==> config.mk <==
export PLATFORM = asap7
export DESIGN_NAME = ld_st_mem_ctrl
export DESIGN_NICKNAME = d
export VERILOG_FILES = /design/src/rtl/rv32i_types.sv /design/src/rtl/load_align.sv /design/src/rtl/ld_st_mem_ctrl.sv
export SDC_FILE = /design/constraint.sdc
export NUM_CORES = 1
export LEC_CHECK = 0
export ABC_AREA = 1
export BUFFER_PORTS_ARGS = -buffer_cell BUFx2_ASAP7_75t_R
export CELL_PAD_IN_SITES_DETAIL_PLACEMENT = 1
export CELL_PAD_IN_SITES_GLOBAL_PLACEMENT = 1
export CORE_ASPECT_RATIO = 0.75
export CORE_MARGIN = 0.75
export CORE_UTILIZATION = 41
export CORNER = WC
export DETAILED_ROUTE_END_ITERATION = 10
export PLACE_DENSITY_LB_ADDON = 0.1
export SLEW_MARGIN = 10
export SYNTH_ARGS = -nofsm -noshare
export SYNTH_HDL_FRONTEND = slang
export SYNTH_HIERARCHICAL = 1
export SYNTH_MINIMUM_KEEP_SIZE = 0
export SYNTH_SLANG_ARGS = --single-unit
export TNS_END_PERCENT = 20
==> constraint.sdc <==
# times in ps, capacitances in fF
create_clock -name clk -period 1030 [get_ports clk]
set_input_delay 0 -clock clk [delete_from_list [all_inputs] [get_ports clk]]
set_output_delay 0 -clock clk [all_outputs]
set_load 5 [all_outputs]
==> src/rtl/rv32i_types.sv <==
// Shared RV32I types: load result broadcast, memory-controller FSM states and
// load/store funct3 encodings, plus store lane helpers.
package rv32i_types;

  localparam int unsigned XLEN     = 32;
  localparam int unsigned REG_ID_W = 5;
  localparam int unsigned MBE_W    = XLEN / 8;

  typedef struct packed {
    logic [REG_ID_W-1:0] reg_id;
    logic [XLEN-1:0]     data;
  } command_buffer;

  typedef enum logic [1:0] {
    MC_IDLE    = 2'd0,
    MC_LD_REQ  = 2'd1,
    MC_LD_DONE = 2'd2,
    MC_ST_REQ  = 2'd3
  } mem_ctrl_state_t;

  localparam logic [2:0] F3_LB  = 3'b000;
  localparam logic [2:0] F3_LH  = 3'b001;
  localparam logic [2:0] F3_LW  = 3'b010;
  localparam logic [2:0] F3_LBU = 3'b100;
  localparam logic [2:0] F3_LHU = 3'b101;
  localparam logic [2:0] F3_SB  = 3'b000;
  localparam logic [2:0] F3_SH  = 3'b001;
  localparam logic [2:0] F3_SW  = 3'b010;

  // Halfword lanes use only off[1]; words ignore the offset entirely.
  function automatic logic [MBE_W-1:0] store_mbe(input logic [2:0] f3, input logic [1:0] off);
    case (f3)
      F3_SB:   return MBE_W'(4'b0001 << off);
      F3_SH:   return MBE_W'(4'b0011 << {off[1], 1'b0});
      default: return MBE_W'(4'b1111);
    endcase
  endfunction

  function automatic logic [XLEN-1:0] store_wdata(input logic [2:0] f3, input logic [1:0] off,
                                                   input logic [XLEN-1:0] data);
    case (f3)
      F3_SB:   return XLEN'(data << {off, 3'b000});
      F3_SH:   return XLEN'(data << {off[1], 4'b0000});
      default: return data;
    endcase
  endfunction

endpackage

==> src/rtl/load_align.sv <==
// Extracts and sign/zero-extends the addressed byte or halfword of a read word.
module load_align
  import rv32i_types::*;
(
  input  logic [XLEN-1:0] rdata,
  input  logic [2:0]      funct3,
  input  logic [1:0]      off,
  output logic [XLEN-1:0] data_c
);

  logic [7:0]  byte_v;
  logic [15:0] half_v;

  always_comb begin
    byte_v = rdata[{off, 3'b000} +: 8];
    half_v = rdata[{off[1], 4'b0000} +: 16];
    case (funct3)
      F3_LB:   data_c = {{24{byte_v[7]}}, byte_v};
      F3_LBU:  data_c = {24'd0, byte_v};
      F3_LH:   data_c = {{16{half_v[15]}}, half_v};
      F3_LHU:  data_c = {16'd0, half_v};
      default: data_c = rdata;
    endcase
  end

endmodule

==> src/rtl/ld_st_mem_ctrl.sv <==
// Arbitrates the load and store queue heads onto the single data-memory port,
// one transaction at a time, and broadcasts aligned load results.
module ld_st_mem_ctrl
  import rv32i_types::*;
(
  input  logic                clk,
  input  logic                rst,
  input  logic                ld_head_ready,
  input  logic [REG_ID_W-1:0] ld_head_id,
  input  logic [2:0]          ld_head_funct3,
  input  logic [XLEN-1:0]     ld_head_address,
  output logic                ld_del_head,
  input  logic                st_head_ready,
  input  logic [2:0]          st_head_funct3,
  input  logic [XLEN-1:0]     st_head_address,
  input  logic [XLEN-1:0]     st_head_data,
  output logic                st_del_head,
  output logic                dmem_read,
  output logic                dmem_write,
  output logic [XLEN-1:0]     dmem_address,
  output logic [XLEN-1:0]     dmem_wdata,
  output logic [MBE_W-1:0]    dmem_mbe,
  input  logic [XLEN-1:0]     dmem_rdata,
  input  logic                dmem_resp,
  output command_buffer       cmd_buf_ld,
  output logic                busy
);

  localparam logic GRANT_LD = 1'b0;
  localparam logic GRANT_ST = 1'b1;

  mem_ctrl_state_t     state_q, state_d;
  logic                last_grant_q, last_grant_d;
  logic [REG_ID_W-1:0] ld_id_q, ld_id_d;
  logic [2:0]          ld_f3_q, ld_f3_d;
  logic [1:0]          ld_off_q, ld_off_d;
  logic                dmem_read_q, dmem_read_d;
  logic                dmem_write_q, dmem_write_d;
  logic [XLEN-1:0]     dmem_address_q, dmem_address_d;
  logic [XLEN-1:0]     dmem_wdata_q, dmem_wdata_d;
  logic [MBE_W-1:0]    dmem_mbe_q, dmem_mbe_d;
  command_buffer       cmd_buf_q, cmd_buf_d;
  logic                ld_del_head_q, ld_del_head_d;
  logic                busy_q, busy_d;
  logic                grant_ld, grant_st;
  logic [XLEN-1:0]     ld_aligned_c;

  load_align u_load_align (
    .rdata  (dmem_rdata),
    .funct3 (ld_f3_q),
    .off    (ld_off_q),
    .data_c (ld_aligned_c)
  );

  // Ties go to the side that did not win last time.
  always_comb begin
    grant_ld = ld_head_ready && (!st_head_ready || (last_grant_q == GRANT_ST));
    grant_st = st_head_ready && !grant_ld;
  end

  always_comb begin
    state_d        = state_q;
    last_grant_d   = last_grant_q;
    ld_id_d        = ld_id_q;
    ld_f3_d        = ld_f3_q;
    ld_off_d       = ld_off_q;
    dmem_read_d    = dmem_read_q;
    dmem_write_d   = dmem_write_q;
    dmem_address_d = dmem_address_q;
    dmem_wdata_d   = dmem_wdata_q;
    dmem_mbe_d     = dmem_mbe_q;
    cmd_buf_d      = '0;
    ld_del_head_d  = 1'b0;

    case (state_q)
      MC_IDLE: begin
        if (grant_ld) begin
          state_d        = MC_LD_REQ;
          last_grant_d   = GRANT_LD;
          ld_id_d        = ld_head_id;
          ld_f3_d        = ld_head_funct3;
          ld_off_d       = ld_head_address[1:0];
          dmem_read_d    = 1'b1;
          dmem_address_d = {ld_head_address[XLEN-1:2], 2'b00};
          dmem_mbe_d     = '0;
          dmem_wdata_d   = '0;
        end else if (grant_st) begin
          state_d        = MC_ST_REQ;
          last_grant_d   = GRANT_ST;
          dmem_write_d   = 1'b1;
          dmem_address_d = {st_head_address[XLEN-1:2], 2'b00};
          dmem_mbe_d     = store_mbe(st_head_funct3, st_head_address[1:0]);
          dmem_wdata_d   = store_wdata(st_head_funct3, st_head_address[1:0], st_head_data);
        end
      end
      MC_LD_REQ: begin
        if (dmem_resp) begin
          state_d          = MC_LD_DONE;
          dmem_read_d      = 1'b0;
          ld_del_head_d    = 1'b1;
          cmd_buf_d.reg_id = ld_id_q;
          cmd_buf_d.data   = ld_aligned_c;
        end
      end
      MC_LD_DONE: state_d = MC_IDLE;
      MC_ST_REQ: begin
        if (dmem_resp) begin
          state_d      = MC_IDLE;
          dmem_write_d = 1'b0;
        end
      end
      default: state_d = MC_IDLE;
    endcase

    busy_d = (state_d != MC_IDLE);
  end

  always_ff @(posedge clk or negedge rst) begin
    if (!rst) begin
      state_q        <= MC_IDLE;
      last_grant_q   <= GRANT_LD;
      ld_id_q        <= '0;
      ld_f3_q        <= '0;
      ld_off_q       <= '0;
      dmem_read_q    <= 1'b0;
      dmem_write_q   <= 1'b0;
      dmem_address_q <= '0;
      dmem_wdata_q   <= '0;
      dmem_mbe_q     <= '0;
      cmd_buf_q      <= '0;
      ld_del_head_q  <= 1'b0;
      busy_q         <= 1'b0;
    end else begin
      state_q        <= state_d;
      last_grant_q   <= last_grant_d;
      ld_id_q        <= ld_id_d;
      ld_f3_q        <= ld_f3_d;
      ld_off_q       <= ld_off_d;
      dmem_read_q    <= dmem_read_d;
      dmem_write_q   <= dmem_write_d;
      dmem_address_q <= dmem_address_d;
      dmem_wdata_q   <= dmem_wdata_d;
      dmem_mbe_q     <= dmem_mbe_d;
      cmd_buf_q      <= cmd_buf_d;
      ld_del_head_q  <= ld_del_head_d;
      busy_q         <= busy_d;
    end
  end

  // Store pop coincides with the completing response, so it cannot be registered.
  assign st_del_head  = (state_q == MC_ST_REQ) && dmem_resp;
  assign ld_del_head  = ld_del_head_q;
  assign dmem_read    = dmem_read_q;
  assign dmem_write   = dmem_write_q;
  assign dmem_address = dmem_address_q;
  assign dmem_wdata   = dmem_wdata_q;
  assign dmem_mbe     = dmem_mbe_q;
  assign cmd_buf_ld   = cmd_buf_q;
  assign busy         = busy_q;

endmodule

==> flow_metrics.tcl <==
set metrics [dict create \
    grt_pass1_vias 9695 \
    area_growth_pct 51.9 \
    wirelength_microns 3650 \
    hold_ws_ps 1.60 \
    drt_iter0_markers 222 \
    power_uw 758 \
    synthCells 871 \
    yosysWarningCount 33 \
    yosysMostFrequentCell "NAND2x1" \
    post-dp-hpwl_microns 2170 \
    async_flop_share_pct 100 \
    fill_cells 2348 \
    netlist_area_sq_um 114 \
    place_congestion 0.557 \
    numClockSinks 120 \
    tns_ps 0 \
    max-vdd-ir-drop_uv 1620 \
    worst_setup_path_start_kind "flip-flop" \
    min_period_over_period_pct 76.5 \
    skew_ps 7.17 \
    dieArea_sq_um 331 \
    cts_buffers 17 \
    grt_start_max_net_pins 74 \
    start_util_pct 41.5 \
    grt_first_pass_wirelength_microns 5140 \
    avgSynthCellArea_sq_um 0.131 \
    post-route-util_pct 63.0 \
    io_pins 254 \
    clk_pin_slew_ps 21 \
    cp-end-kind "flip-flop" \
    critical_path_class "reg -> reg" \
    cts_setup_buffers 0 \
    tightest_slew_ps 246 \
    cts_tree "built" \
    required_ps 1142 \
    grt_setup_unrepaired "no" \
    core_area_sq_um 275 \
    hp-class "in -> async" \
    die_x_microns 20.8 \
    cellLeakagePower_nw 1820 \
    synth-seq-area-share_pct 39.8 \
    drc 0 \
    yosysTopAreaCell "DFFASRHQNx1" \
    clockBufferDepth 2 \
    fin_crit_ps 788 \
    wl_per_cell_microns 2.07 \
    port_buffers 251 \
    crit_fanout 33 \
    fmax_mhz 1270 \
    synth_top_cells_by_count "162 x NAND2x1, 159 x INVx1, 120 x DFFASRHQNx1, 112 x OAI21x1, 56 x AND2x2" \
    ys_seq_elements 120 \
    regArea_sq_um 45.5 \
    drtPass1Iterations 4 \
    dr_total_vias 10900 \
    gr-total-overflow 0 \
    setup_ws_ps 242 \
    n_antenna_cell 0 \
    slew_headroom_pct 23.2 \
    track_usage_pct 12.4 \
    synthFlopType "DFFASRHQNx1" \
    dpl_worst_slack_ps 297 \
    powerDensity_nw_per_um2 4370 \
    drv_slew 0 \
    final_nets 1787 \
    outcome "finished clean" \
    maxCapViolCount 0 \
    postRouteAntennaNets 0 \
    root_buffer "BUFx4" \
    via_per_inst 6.17 \
    cts_hold_buf 270 \
    hold_violations 0 \
    htreeDepth 4 \
    die_h_microns 16.0 \
    clk_latency_ps 123 \
    netlist_top_cells_area "DFFASRHQNx1 40%, NAND2x1 12%, OAI21x1 11%" \
    layout-drive-gt1-share_pct 50.9 \
    setup_violations 0 \
    multiInputGateArea_sq_um 56.2 \
    cp.arrival_ps 900 \
    yosysTopAreaCellShare_pct 39.8 \
    synth_cell_types 25 \
    row_count 53 \
]
cells by family after synthesis:
logic type      Yosys count  share of synthesized area (%)
compound gates          241                           23.2
buf+inv                 218                           10.9
other cells               2                         0.0766
simple gates            290                           26.0
flops                   120                           39.8
where the power goes:
part / switching [mW] / internal [mW] / total, mW
sequential: 0.0169 / 0.159 / 0.176
clock: 0.0450 / 0.0849 / 0.130
combinational: 0.263 / 0.187 / 0.452
stage by stage:
| stage | cell area [sq um] | instances |
|---|---|---|
| after floorplan | 119 | 991 |
| after global placement | 137 | 1305 |
| after detailed placement | 137 | 1305 |
| after CTS | 162 | 1607 |
| after global routing | 173 | 1762 |
| final | 173 | 1762 |
worst paths after layout:
path                                           from                            to  slack, ps  cells after the start
hold / removal                                  rst      cmd_buf_ld[16]$_DFF_PN0_          2                      5
min in group clk                    st_head_data[8]     dmem_wdata[8]$_DFFE_PN0P_          4                      7
hold reg to reg             dmem_mbe[0]$_DFFE_PN0P_       dmem_mbe[0]$_DFFE_PN0P_         83                      1
setup reg to reg           last_grant_q$_DFFE_PN0P_  dmem_address[21]$_DFFE_PN0P_        242                      9
setup / recovery           last_grant_q$_DFFE_PN0P_  dmem_address[21]$_DFFE_PN0P_        242                      9
max in group asynchronous                       rst     dmem_wdata[9]$_DFFE_PN0P_        957                      5
worst max-delay path, stage by stage (launching register included):
cell and delay [ps]:
DFFASRHQNx1 112, NAND2x2 104, NAND2x2 57, NOR2x2 92, AO21x2 156, BUFx3 121, NAND2x1 28, BUFx2 37
OA21x2 25, BUFx2 30
routing by layer:
layer / wire length [microns] / track usage (%)
M4: 387 / 4.30
M7: 0 / 0
M5: 106 / 3.03
M6: 0 / 0
M2: 1370 / 29.7
M3: 1780 / 23.8
cells in the final DEF (no fill, tap or decap), types with 3 or more instances in the layout:
cell,count
AND2x2,56
AND3x1,4
AO21x1,49
AOI21x1,29
AOI22x1,12
BUFx10,22
BUFx2,685
BUFx8,5
DFFASRHQNx1,120
INVx1,157
INVx2,5
INVx3,3
NAND2x1,162
NAND2x2,5
NAND3x1,14
NAND3x2,14
NOR2x1,27
NOR2x2,3
OA21x2,38
OAI21x1,112
OR3x1,5
TIEHIx1,120
registers in the layout, indices dropped and copies added (netlist names):
register,cells
cmd_buf_ld,37
dmem_wdata,32
dmem_address,30
ld_id_q,5
dmem_mbe,4
ld_f3_q,3
ld_off_q,2
state_q,2
busy,1
dmem_read,1
dmem_write,1
last_grant_q,1
ld_del_head,1
cell type report:
| cell class | instances | area share (%) |
|---|---|---|
| Tie cell | 122 | 3.08 |
| Timing Repair Buffer | 688 | 29.1 |
| Tap cell | 106 | 1.78 |
| Clock inverter | 3 | 0.126 |
| Inverter | 163 | 4.20 |
| Sequential cell | 120 | 26.2 |
| Clock buffer | 29 | 3.14 |
| Multi-Input combinational cell | 531 | 32.4 |
(Power assumes the default switching activity.)
